### config.mk
export PLATFORM = asap7
export DESIGN_NAME = tdm_demux
export DESIGN_NICKNAME = d
export VERILOG_FILES = /design/src/rtl/tdm_pkg.sv /design/src/rtl/tdm_demux.sv
export SDC_FILE = /design/constraint.sdc
export NUM_CORES = 1
export LEC_CHECK = 0
export BUFFER_PORTS_ARGS = -buffer_cell BUFx2_ASAP7_75t_R
export CAP_MARGIN = 20
export CORE_UTILIZATION = 37
export CORNER = TC
export DETAILED_ROUTE_END_ITERATION = 6
export GPL_TIMING_DRIVEN = 0
export PLACE_DENSITY = 0.54
export SLEW_MARGIN = 0
export SYNTH_ARGS = -nofsm -noshare
export SYNTH_HDL_FRONTEND = slang
export SYNTH_SLANG_ARGS = --single-unit
### constraint.sdc
# times in ps, capacitances in fF
create_clock -name clk -period 320 [get_ports clk]
set_input_delay 64 -clock clk [delete_from_list [all_inputs] [get_ports clk]]
set_output_delay 64 -clock clk [all_outputs]
set_load 1 [all_outputs]
### src/rtl/tdm_pkg.sv
// tdm_pkg: framing types and constants shared by the TDM mux and demux
package tdm_pkg;
   localparam int NUM_SLOTS = 4;
   typedef logic [1:0] slot_t;
   typedef enum logic [0:0] {HUNT = 1'b0, LOCKED = 1'b1} state_t;
endpackage

### src/rtl/tdm_demux.sv
// tdm_demux: deinterleave a 4-slot TDM stream into parallel channels, updated once per whole frame
module tdm_demux
   import tdm_pkg::*;
#(
   parameter int WIDTH = 4
) (
   input  logic             clk,
   input  logic             rst,
   input  logic [WIDTH-1:0] din,
   input  logic             din_valid,
   input  logic             sof,
   output logic [WIDTH-1:0] a,
   output logic [WIDTH-1:0] b,
   output logic [WIDTH-1:0] c,
   output logic [WIDTH-1:0] d,
   output logic             frame_valid,
   output logic             locked,
   output logic             sync_err
);
   state_t           state;
   slot_t            slot;
   logic [WIDTH-1:0] sh0, sh1, sh2;

   assign locked = state == LOCKED;

   // Framing FSM: shadow slots 0..2, publish all four channels on the slot-3 beat
   always_ff @(posedge clk) begin
      if (rst) begin
         state       <= HUNT;
         slot        <= '0;
         sh0         <= '0;
         sh1         <= '0;
         sh2         <= '0;
         a           <= '0;
         b           <= '0;
         c           <= '0;
         d           <= '0;
         frame_valid <= 1'b0;
         sync_err    <= 1'b0;
      end else begin
         frame_valid <= 1'b0;
         sync_err    <= 1'b0;
         if (din_valid) begin
            if (state == HUNT) begin
               if (sof) begin
                  sh0   <= din;
                  slot  <= 2'd1;
                  state <= LOCKED;
               end
            end else if (sof) begin
               // sof always restarts the frame; mid-frame it also flags the lost partial frame
               sync_err <= slot != 2'd0;
               sh0      <= din;
               slot     <= 2'd1;
            end else if (slot == 2'd0) begin
               sync_err <= 1'b1;
               state    <= HUNT;
            end else if (slot == 2'd3) begin
               a           <= sh0;
               b           <= sh1;
               c           <= sh2;
               d           <= din;
               frame_valid <= 1'b1;
               slot        <= 2'd0;
            end else begin
               if (slot == 2'd1) sh1 <= din;
               else sh2 <= din;
               slot <= slot + 2'd1;
            end
         end
      end
   end
endmodule

==> results, run 1 <==
- The tree built by TritonCTS fans out to 33 sinks.
- After detailed routing, the M4 layer carries 30 µm of wire.
- Summing internal, switching and leakage power gives 0.000224 W.
- The share of total power dissipated in combinational logic is 0.082.
- The detailed-route vias per instance is 6.02.
- In this run the post-CTS setup repair buffer count came out at 0.
- Internal power comes to 0.000171 W.
- The top-level port count is 27.
- Setup repair after global routing left no endpoint under its margin.
- The first element of the critical path is locked$_SDFFE_PP0P_.
- The die is 9.82 µm tall.
- STA puts the critical path data required time at 256 ps.
- The floorplan step defined a die boundary enclosing 96.3 µm².
- After floorplanning, the core was sized to cover 58.8 µm².
- The largest driver fanout on the critical path is 6.
- Dividing the final minimum period by the clock period gives 0.747.
- Among all stages on the critical path, the largest delay is contributed by DFFHQNx1_ASAP7_75t_R.
- The clock period could shrink to 239 ps.
- The final layout net count is 194.
- The run finished with clean final reports.
- For this configuration, the core starts out at a cell density of 0.384.
- The via count of the first global-routing pass is 1411.
- STA classifies the critical path startpoint as a register.
- The count of antenna-violating nets left after detailed routing is 0.
- Summing every instance area after synthesis gives 22.6 µm².
- The M3 wire length is 181 µm.
- The number of cells on the worst reg-to-reg path is 5.
- The switching part of the total is 0.236.
- Adding up every negative setup slack in the final design gives 0 ps.
- The fraction of power consumed by sequential logic is 0.555.
- In the global route stage, overall resource usage came out at 0.0529.
- The root buffer cell is BUFx2_ASAP7_75t_R.
- The total routed wire length on the M2 layer is 164 µm.
- The global-route wire length before repair is 648 µm.
- At the worst endpoint, the arrival time is 175 ps.
- The fraction of layout cells with a size suffix above 1 is 0.412.
- The placed wire-length estimate is 295 µm.
- The critical setup path kind is reg2out.
- The number of hold violations in the final report is 0.
- In this run, post-CTS repair resized a total of 0 instances.
- Of the total power, the clock network draws 0.363.
- The total power per unit cell area is 8370 mW/mm².
- The final-report setup violation count is 0.
- The later-pin clock latency in the skew report is 50 ps.
- The synthesized netlist net count is 163.
- The startpoint of the most critical hold path is din_valid.
- For this run, asynchronously set or reset flops after synthesis account for 0.
- The launch instance of the worst register-to-register path is slot[1]$_SDFFE_PP0P_.
- The count of buffers from port buffering is 24.
- The number of synthesized register bits is 33.
- The critical path depth is 2.
- At the end of routability-driven placement, the weighted congestion stood at 0.506.
- For this run, design rule violations remaining after detail routing come to 0.
- Entering global routing, the biggest net connects 11 pins.
- The row count is 28.
- The critical path goes through INVx2, BUFx2.
- After detailed routing, the average wire length per cell comes to 1.62 µm.
- The final antenna diode count is 0.
- The static leakage is 24.5 nW.
- The quantity of hold-fixing buffers added after cts is 0.
- Measured against its own limit, the worst slew margin works out to 0.733.
- In this run the mean area of a mapped cell was 0.146 µm².
- The count of synthesis-stage warnings from yosys is 1.
- The worst vdd rail ir drop is 0.00177 V.
- The via count is 1462.
- The violation count after the first detailed-routing iteration is 13.
- The maximum operating frequency is 4.19 GHz.
- The post-detailed-routing wire length is 394 µm.
- The total of fill cells in the finished design is 317.
- At the pin with the least slew margin, the transition time is 85.6 ps.
- The number of pins with negative max-slew slack in the final report is 0.
- The CTS buffer count is 5.
- The distinct cell type count of the synthesized netlist is 26.
- Before antenna repair, the detailed router went through 2 iterations.
- Summed over all nets, the switching power comes to 0.0000528 W.
- The kind of cell with the highest combined delay along the critical path is flip-flops.
- The H-tree generated during clock tree synthesis spans 2 levels.
- The worst min-delay path class is in2reg.
- Synthesis handed over a netlist of 155 instances.
- The worst setup path is captured at a primary output.
- The worst clock skew is 4.14 ps.
- TritonCTS built the clock tree.
- The buffering stage count on the worst path with inverters included is 2.
- The global-route congestion overflow total is 0.
- The area growth from synthesis to layout is 18.5%.
- The horizontal die dimension is 9.82 µm.
- After clock tree synthesis, the clock-pin slew on the worst setup and hold paths is 29 ps.
- The worst hold path passes through 2 cells.
- The dominant synthesized flop cell is DFFHQNx1_ASAP7_75t_R.
- The critical path's largest stage delay is 74 ps.
- The maximum root-to-sink buffer count is 2.
- The max-capacitance violation count is 0.
- The sequential area share after synthesis is 0.426.
cells in the final DEF, fill, tap and decap left out, drive strengths merged, types with 2 or more instances in the layout:
| cell | instances |
|---|---|
| BUF | 44 |
| DFFHQN | 33 |
| INV | 32 |
| AOI221 | 20 |
| AND2 | 15 |
| OA211 | 9 |
| NAND2 | 6 |
| NOR2 | 6 |
| AND3 | 5 |
| OR4 | 4 |
| AND4 | 3 |
| AO21 | 2 |
| OR5 | 2 |
worst paths after layout:
kind / endpoint / slack (ps)
setup reg to reg: slot[1]$_SDFFE_PP0P_ / 99
hold reg to reg: sh2[1]$_SDFFE_PP0P_ / 60
hold / removal: sync_err$_SDFF_PP0_ / 30
setup / recovery: locked / 81
sequential cells by signal (all words and copies together), names as in the netlist, 2 cells and up:
name  flops
d         4
slot      2
sh2       4
b         4
sh1       4
c         4
a         4
sh0       4
metal layers:
metal,vias to the layer above,global-route usage,part of all wire
M1,593,-,-
M2,775,0.114,0.42
M3,72,0.0967,0.46
M4,22,0.0247,0.076
M5,0,0.0249,0.043
M6,0,0,0
M7,-,0,0
final cells by class:
type                       instances  area, µm²  area share
inverter                          32       1.46      0.0544
tap                               56       1.63      0.0610
buffer                            12       1.59      0.0593
sequential                        33       9.62       0.359
multi-input combinational         78       9.93       0.371
timing repair buffer              24       1.75      0.0653
clock buffer                       8      0.802      0.0299
stage by stage:
step / util / setup slack [ps] / std cells / area (µm²) / hold WS [ps]
5_1_grt: 0.456 / 72.4 / 243 / 26.8 / 26.0
3_5_place_dp: 0.442 / 95.9 / 235 / 26.0 / 60.1
3_3_place_gp: 0.442 / 95.8 / 235 / 26.0 / 60.7
6_report: 0.456 / 81.1 / 243 / 26.8 / 29.8
2_1_floorplan: - / 104 / 155 / 22.6 / 57.8
4_1_cts: 0.456 / 80.2 / 243 / 26.8 / 28.3
power by group through the flow:
stage          Sequential [W]  Combinational, W   Clock, W
2_1_floorplan        0.000130         0.0000144          0
3_3_place_gp         0.000130         0.0000182          0
3_5_place_dp         0.000130         0.0000184          0
4_1_cts              0.000124         0.0000185  0.0000826
5_1_grt              0.000124         0.0000194  0.0000874
6_report             0.000124         0.0000184  0.0000813
kinds of logic after synthesis:
group / synth area share
AOI/OAI and AO/OA: 0.261
xor gates and xnor gates: 0.00710
DFF: 0.426
buffers and inverters: 0.135
and+or+nand+nor: 0.172
Yosys cell counts (2+ instances only):
cell type	number	area, µm²
DFFHQNx1_ASAP7_75t_R	33	9.62
INVx1_ASAP7_75t_R	30	1.31
AOI221x1_ASAP7_75t_R	20	4.08
AND2x2_ASAP7_75t_R	15	1.31
OA211x2_ASAP7_75t_R	9	1.05
NAND2x1_ASAP7_75t_R	6	0.525
NOR2x1_ASAP7_75t_R	6	0.525
AND3x1_ASAP7_75t_R	5	0.437
BUFx6f_ASAP7_75t_R	4	0.583
OR4x1_ASAP7_75t_R	4	0.408
BUFx2_ASAP7_75t_R	3	0.219
BUFx3_ASAP7_75t_R	3	0.262
AND4x2_ASAP7_75t_R	2	0.233
AO21x1_ASAP7_75t_R	2	0.175
BUFx12f_ASAP7_75t_R	2	0.525
Power figures use the tool's default switching activity.
==> run 2, diff against run 1 <==
Settings changed: PLACE_DENSITY 0.54 to 0.56.
Clock period 320 ps to 210 ps, I/O delays scaled along.
==> run 2 against run 1 <==
Against the previous run:
- routed wire length grew 2.5%
- via count shrank 0.21%
- critical path depth is the same
- total power grew 41%
- flip-flop and latch count is the same
- the run now ends with negative setup slack unresolved
- hold slack lost 23 ps
- sequential share of layout area shrank 0.73 points
- first-iteration DRC count shrank 62%
- count of clock-buffer cells in the layout shrank 1
- highest routed layer unchanged
- critical path type unchanged
- design area grew 2.1%
- largest cell class unchanged
- sequential power grew 53%
- clock skew grew 0.26 ps
==> results, run 2 (synthesis results as in run 1) <==
- The row count is 28.
- The max-capacitance violation count is 0.
- The routability congestion estimate from global placement is 0.506.
- In the final design database the tool counted 200 nets.
- The number of pins with negative max-slew slack in the final report is 0.
- The level count of the clock H-tree is 2.
- The number of hold violations in the final report came to 0.
- The post-detailed-routing wire length is 404 µm.
- The total of fill cells in the finished design is 291.
- The aggregate global-route resource usage is 0.0534.
- The detailed-route DRC error count is 0.
- The worst clock skew is 4.40 ps.
- The core box area is 58.8 µm².
- The maximum root-to-sink buffer count is 2.
- The vertical die dimension is 9.82 µm.
- In this run, post-CTS hold repair placed 0 buffers.
- The total routed wire length on the M2 layer is 174 µm.
- Along the worst path, the maximum fanout reaches 6.
- The total placed cells including tap cells is 235.
- The count of antenna-violating nets left after detailed routing is 0.
- The final-report setup violation count is 1.
- The standard cell with the maximum stage delay on the critical path is DFFHQNx1_ASAP7_75t_R.
- The die outline area is 96.3 µm².
- The worst path in the final design needs a cycle of 211 ps, including I/O delays and setup.
- Setup repair after global routing could not meet its margin everywhere.
- Across the VDD grid, the largest voltage drop is 0.00257 V.
- For this run, the number of standard cells in the final layout without fillers is 248.
- In the detailed route, the total length drawn on M3 is 192 µm.
- The total power per unit cell area is 11600 mW/mm².
- The number of buffers and inverters on the critical path is 2.
- The critical path's largest stage delay is 71 ps.
- The final reports fail on negative setup slack.
- From synthesis to final layout, the design area changed by 21.0%.
- The number of optimization iterations in the first detailed-route pass is 2.
- The tightest slew margin relative to the limit is 0.744.
- At the pin with the least slew margin, the transition time is 82.0 ps.
- The cell sitting at the root of the clock tree is a BUFx2_ASAP7_75t_R.
- Wire segments on M4 add up to 19 µm in the final route.
- The worst path required time is 168 ps.
- The arrival time reported for the critical path endpoint is 169 ps.
- The most common cell after layout, fill and taps aside is DFFHQNx1_ASAP7_75t_R.
- The power after layout is 0.000317 W.
- Entering global routing, the biggest net connects 11 pins.
- Using the TritonRoute via totals, the vias-per-cell ratio works out to 5.88.
- Based on the critical path, the design can be clocked at up to 4.75 GHz.
- The count of buffers from port buffering is 24.
- After the first detailed-routing iteration, the DRC count stood at 5.
- The clock sink count is 33.
- Clock-pin slew was measured on the worst setup and hold paths at 30 ps.
- The final route contains 1459 vias.
- The CTS buffer count is 5.
- The run finished, with violations left.
- During I/O placement, the number of pins put on the boundary was 27.
- The top cell types in the final layout, fill and taps aside, are DFFHQNx1_ASAP7_75t_R, BUFx2_ASAP7_75t_R, INVx1_ASAP7_75t_R.
- The global-route congestion overflow total is 0.
- The worst setup path is launched from a register.
- The post-layout worst setup margin is -0.554 ps.
- 0 antenna diodes ended up in the layout.
- Of the cells placed in the final design, the portion with a size suffix greater than 1 is 0.438.
- The total negative setup slack is -0.554 ps.
- Walking the worst path, the cells encountered are INVx2, BUFx3.
- The worst setup path is captured at a primary output.
- Summed over all cells, the static leakage comes to 26.0 nW.
- The worst min-delay path class is in2reg.
- The routed length per placed instance is 1.63 µm.
- In this run the horizontal extent of the chip is 9.82 µm.
- The portion of the clock cycle consumed by the worst path in the final layout is 1.00.
- The CTS tree is built.
- The category of cells accounting for the largest share of critical-path delay is flip-flops.
- The critical setup path kind is reg2out.
- The global-route wire length before repair is 653 µm.
- Clock latency on the worst-skew pair, taken at its later pin, is 50 ps.
- The wire-length estimate of the detail-placed layout is 299 µm.
- The via count of the first global-routing pass is 1354.
- The starting density of the core is 0.384.
## run 2: cell count changes in the layout (fill, tap and decap cells not counted), sizes merged
cell  previous run  this run
BUF             44        49
## run 2: power breakdown
part           switching [W]  leakage (nW)  internal, W
logic              0.0000167          18.2    0.0000137
registers         0.00000196          7.26     0.000188
clock network      0.0000589         0.546    0.0000376
total              0.0000776          26.0     0.000239
## run 2: worst paths after layout
path | start | end | slack (ps) | cells after the start
min reg2reg | sh2[2]$_SDFFE_PP0P_ | sh2[2]$_SDFFE_PP0P_ | 60 | 1
min | rst | b[2]$_SDFFE_PP0P_ | 7 | 2
max | locked$_SDFFE_PP0P_ | locked | -0.6 | 2
max reg2reg | locked$_SDFFE_PP0P_ | sh1[0]$_SDFFE_PP0P_ | 4 | 4
## run 2: area by class of cell
type / instances / area, µm² / area share
Buffer: 11 / 1.59 / 0.0581
Clock buffer: 7 / 0.554 / 0.0203
Inverter: 32 / 1.49 / 0.0544
Multi-Input combinational cell: 78 / 10.0 / 0.366
Timing Repair Buffer: 31 / 2.43 / 0.0891
Tap cell: 56 / 1.63 / 0.0597
Sequential cell: 33 / 9.62 / 0.352
## run 2: stage by stage
| stage | hold slack [ps] | cell area (µm²) | util | setup slack, ps |
|---|---|---|---|---|
| 6_report | 6.68 | 27.3 | 0.465 | -0.554 |
| 3_5_place_dp | 60.1 | 26.0 | 0.442 | -14.6 |
| 4_1_cts | 5.21 | 26.7 | 0.453 | -4.12 |
| 5_1_grt | 2.77 | 27.3 | 0.465 | -9.34 |
| 3_3_place_gp | 60.6 | 26.0 | 0.442 | -14.9 |
| 2_1_floorplan | 40.1 | 22.6 | - | 5.98 |
## run 2: repair_timing
| action | in CTS | in global routing |
|---|---|---|
| endpoints found under the setup margin | 13 | 17 |
| gates resized for setup | 2 | 4 |
| cloned | 0 | 0 |
| setup buffers | 1 | 6 |
| pin swaps | 0 | 5 |
## run 2: layer usage
layer / GRT usage / vias to the layer above / part of all wire
M1: - / 604 / -
M2: 0.116 / 783 / 0.43
M3: 0.102 / 49 / 0.48
M4: 0.0214 / 23 / 0.047
M5: 0.0223 / 0 / 0.045
M6: 0 / 0 / 0
M7: 0 / - / 0
==> run 3, diff against run 2 <==
Settings changed: CORE_UTILIZATION 37 to 45, PLACE_DENSITY 0.56 to 0.66.
==> run 3 against run 2 <==
Against the previous run:
- the flow now finishes without violations
- core utilization is 12 points higher
- first-iteration DRC count grew to 3.4 times the previous value
- sequential share of layout area is 0.48 points lower
- global-route usage is 0.95 points higher
- combinational power is 6% higher
- non-clock buffer count is 6 higher
- hold slack worse by 0.94 ps
- maximum frequency is 1.6% higher
- worst setup slack better by 3.3 ps
- critical path type unchanged
==> results, run 3 (synthesis results as in run 1) <==
- The detailed router placed 1496 vias in this run.
- The share of total power in combinational logic is 0.096.
- The maximum operating frequency is 4.83 GHz.
- Entering global routing, the biggest net connects 12 pins.
- The run finished with clean final reports.
- For the pin with the worst max-slew slack, the measured transition is 84.8 ps.
- The fraction of power consumed by the clock network is 0.339.
- Across the run, the number of max-cap violations was 0.
- The CTS tree is built.
- The fraction of layout cells with a size suffix above 1 is 0.462.
- Measured against its own limit, the worst slew margin works out to 0.735.
- The total net switching power is 0.0000844 W.
- The worst setup path is captured at a primary output.
- The first detailed-routing pass ran for 2 iterations.
- The internal power is 0.000251 W.
- CTS placed an instance of BUFx2_ASAP7_75t_R at the clock tree root.
- Setup violations remaining at the end of the flow were counted as 0.
- The die outline area is 82.6 µm².
- For this run, the total global-route usage over all layers was measured as 0.0629.
- The detailed-route vias per instance is 6.01.
- The violation count after the first detailed-routing iteration is 17.
- The final layout contains routed wiring with a total length of 390 µm.
- The top-level port count is 27.
- IR analysis of the VDD net gives a maximum drop of 0.00308 V.
- The share of total power dissipated in sequential elements is 0.565.
- The worst path required time is 168 ps.
- Counting tap cells, the placed design contains a total of 229 instances.
- After detailed routing, the number of remaining DRC violations is 0.
- Of the total power, the share spent switching nets is 0.252.
- The total power per unit cell area is 12100 mW/mm².
- The H-tree was split into 2 levels.
- The later-pin clock latency in the skew report is 51 ps.
- The arrival time reported for the critical path endpoint is 165 ps.
- Leaving out fill and tap cells, the most frequent cell in the layout is DFFHQNx1_ASAP7_75t_R.
- Of the available clock period, the critical path in the final layout requires 0.987.
- The placed wire-length estimate is 287 µm.
- The number of antenna diodes in the final layout is 0.
- The post-synthesis to final-layout area growth is 22.6%.
- The slack of the worst reg-to-reg path is 5 ps.
- The routed length per placed instance is 1.57 µm.
- The critical setup path kind is reg2out.
- The floorplan step set the die height to 9.09 µm.
- The number of pins with negative max-slew slack in the final report is 0.
- On the final layout, the worst clock skew is 4.41 ps.
- The number of non-filler instances in the completed layout is 249.
- The number of hold violations in the final report came to 0.
- In the layout the commonest cells are DFFHQNx1_ASAP7_75t_R, BUFx2_ASAP7_75t_R, INVx1_ASAP7_75t_R.
- The starting density of the core is 0.477.
- Setup repair after global routing could not meet its margin everywhere.
- The clock period could shrink to 207 ps.
- Clock-pin slew was measured on the worst setup and hold paths at 32 ps.
- The region available for standard cell placement spans 47.4 µm².
- The largest driver fanout on the critical path is 5.
- The horizontal die dimension is 9.09 µm.
- The via count of the first global-routing pass is 1397.
- The routability congestion estimate from global placement is 0.484.
- Counting along the longest clock path gives a buffer depth of 2.
- The count of antenna-violating nets left after detailed routing is 0.
- The clock sink count is 33.
- Clock tree synthesis inserted a total of 5 buffers.
- The row count is 25.
- Global routing finished with a remaining overflow of 0.
- The analysis attributes to cell leakage a power of 26.9 nW.
- The worst min-delay path class is in2reg.
- The total of fill cells in the finished design is 241.
- The completed layout was analyzed and its total power is 0.000335 W.
- In the final design database the tool counted 206 nets.
- The launching element type of the critical path is a register.
- Buffers placed on the I/O ports in this run total 24.
- The first global-routing pass estimated 624 µm of wire.
==> run 3: path summary, 6_finish.rpt <==
kind / startpoint / endpoint / cells past startpoint
setup / recovery: locked$_SDFFE_PP0P_ / locked / 2
setup reg to reg: locked$_SDFFE_PP0P_ / c[2]$_SDFFE_PP0P_ / 4
hold reg to reg: c[1]$_SDFFE_PP0P_ / c[1]$_SDFFE_PP0P_ / 1
hold / removal: din_valid / sync_err$_SDFF_PP0_ / 2
==> run 3: what timing repair did <==
item                                    in CTS  in global routing
hold buffers                                 0                  0
setup buffers                                3                  9
gates resized for setup                      1                  5
endpoints found under the setup margin      13                 15
==> run 3: area by class of cell <==
type / instances / area, µm² / area share
buffer: 12 / 1.68 / 0.0605
clock buffer: 6 / 0.569 / 0.0205
tap: 50 / 1.46 / 0.0526
inverter: 32 / 1.49 / 0.0537
timing repair buffer: 36 / 2.81 / 0.102
sequential: 33 / 9.62 / 0.347
clock inverter: 2 / 0.146 / 0.00526
multi-input combinational: 78 / 9.94 / 0.359
==> run 3: routing by layer <==
layer  wire (µm)  vias up  GRT usage
M3           193       64      0.122
M5            16        0     0.0249
M1             -      617          -
M4            33       19     0.0321
M6             0        0          0
M7             0        -          0
M2           146      796      0.129
==> run 3: power groups by stage <==
| stage | Clock (W) | Sequential [W] | Combinational [W] |
|---|---|---|---|
| floorplan | 0 | 0.000198 | 0.0000219 |
| global placement | 0 | 0.000198 | 0.0000276 |
| detailed placement | 0 | 0.000198 | 0.0000279 |
| CTS | 0.000115 | 0.000189 | 0.0000296 |
| global route | 0.000119 | 0.000190 | 0.0000339 |
| finish | 0.000114 | 0.000190 | 0.0000323 |
==> run 3: metrics by stage <==
step                      area (µm²)  setup WS, ps  hold slack [ps]  setup TNS (ps)   util
after floorplan                 22.6          5.98             40.1               0      -
after global placement          25.8         -13.2             60.7           -43.7  0.545
after detailed placement        25.8         -13.0             60.4           -39.0  0.545
after CTS                       26.8          1.68             4.03               0  0.566
after global routing            27.7         -3.95             2.51           -4.31  0.585
final                           27.7          2.79             5.74               0  0.585
==> run 3: critical path, stage by stage, from the launching register on <==
cell and delay [ps]:
DFFHQNx1_ASAP7_75t_R 70, INVx2_ASAP7_75t_R 22, BUFx3_ASAP7_75t_R 21
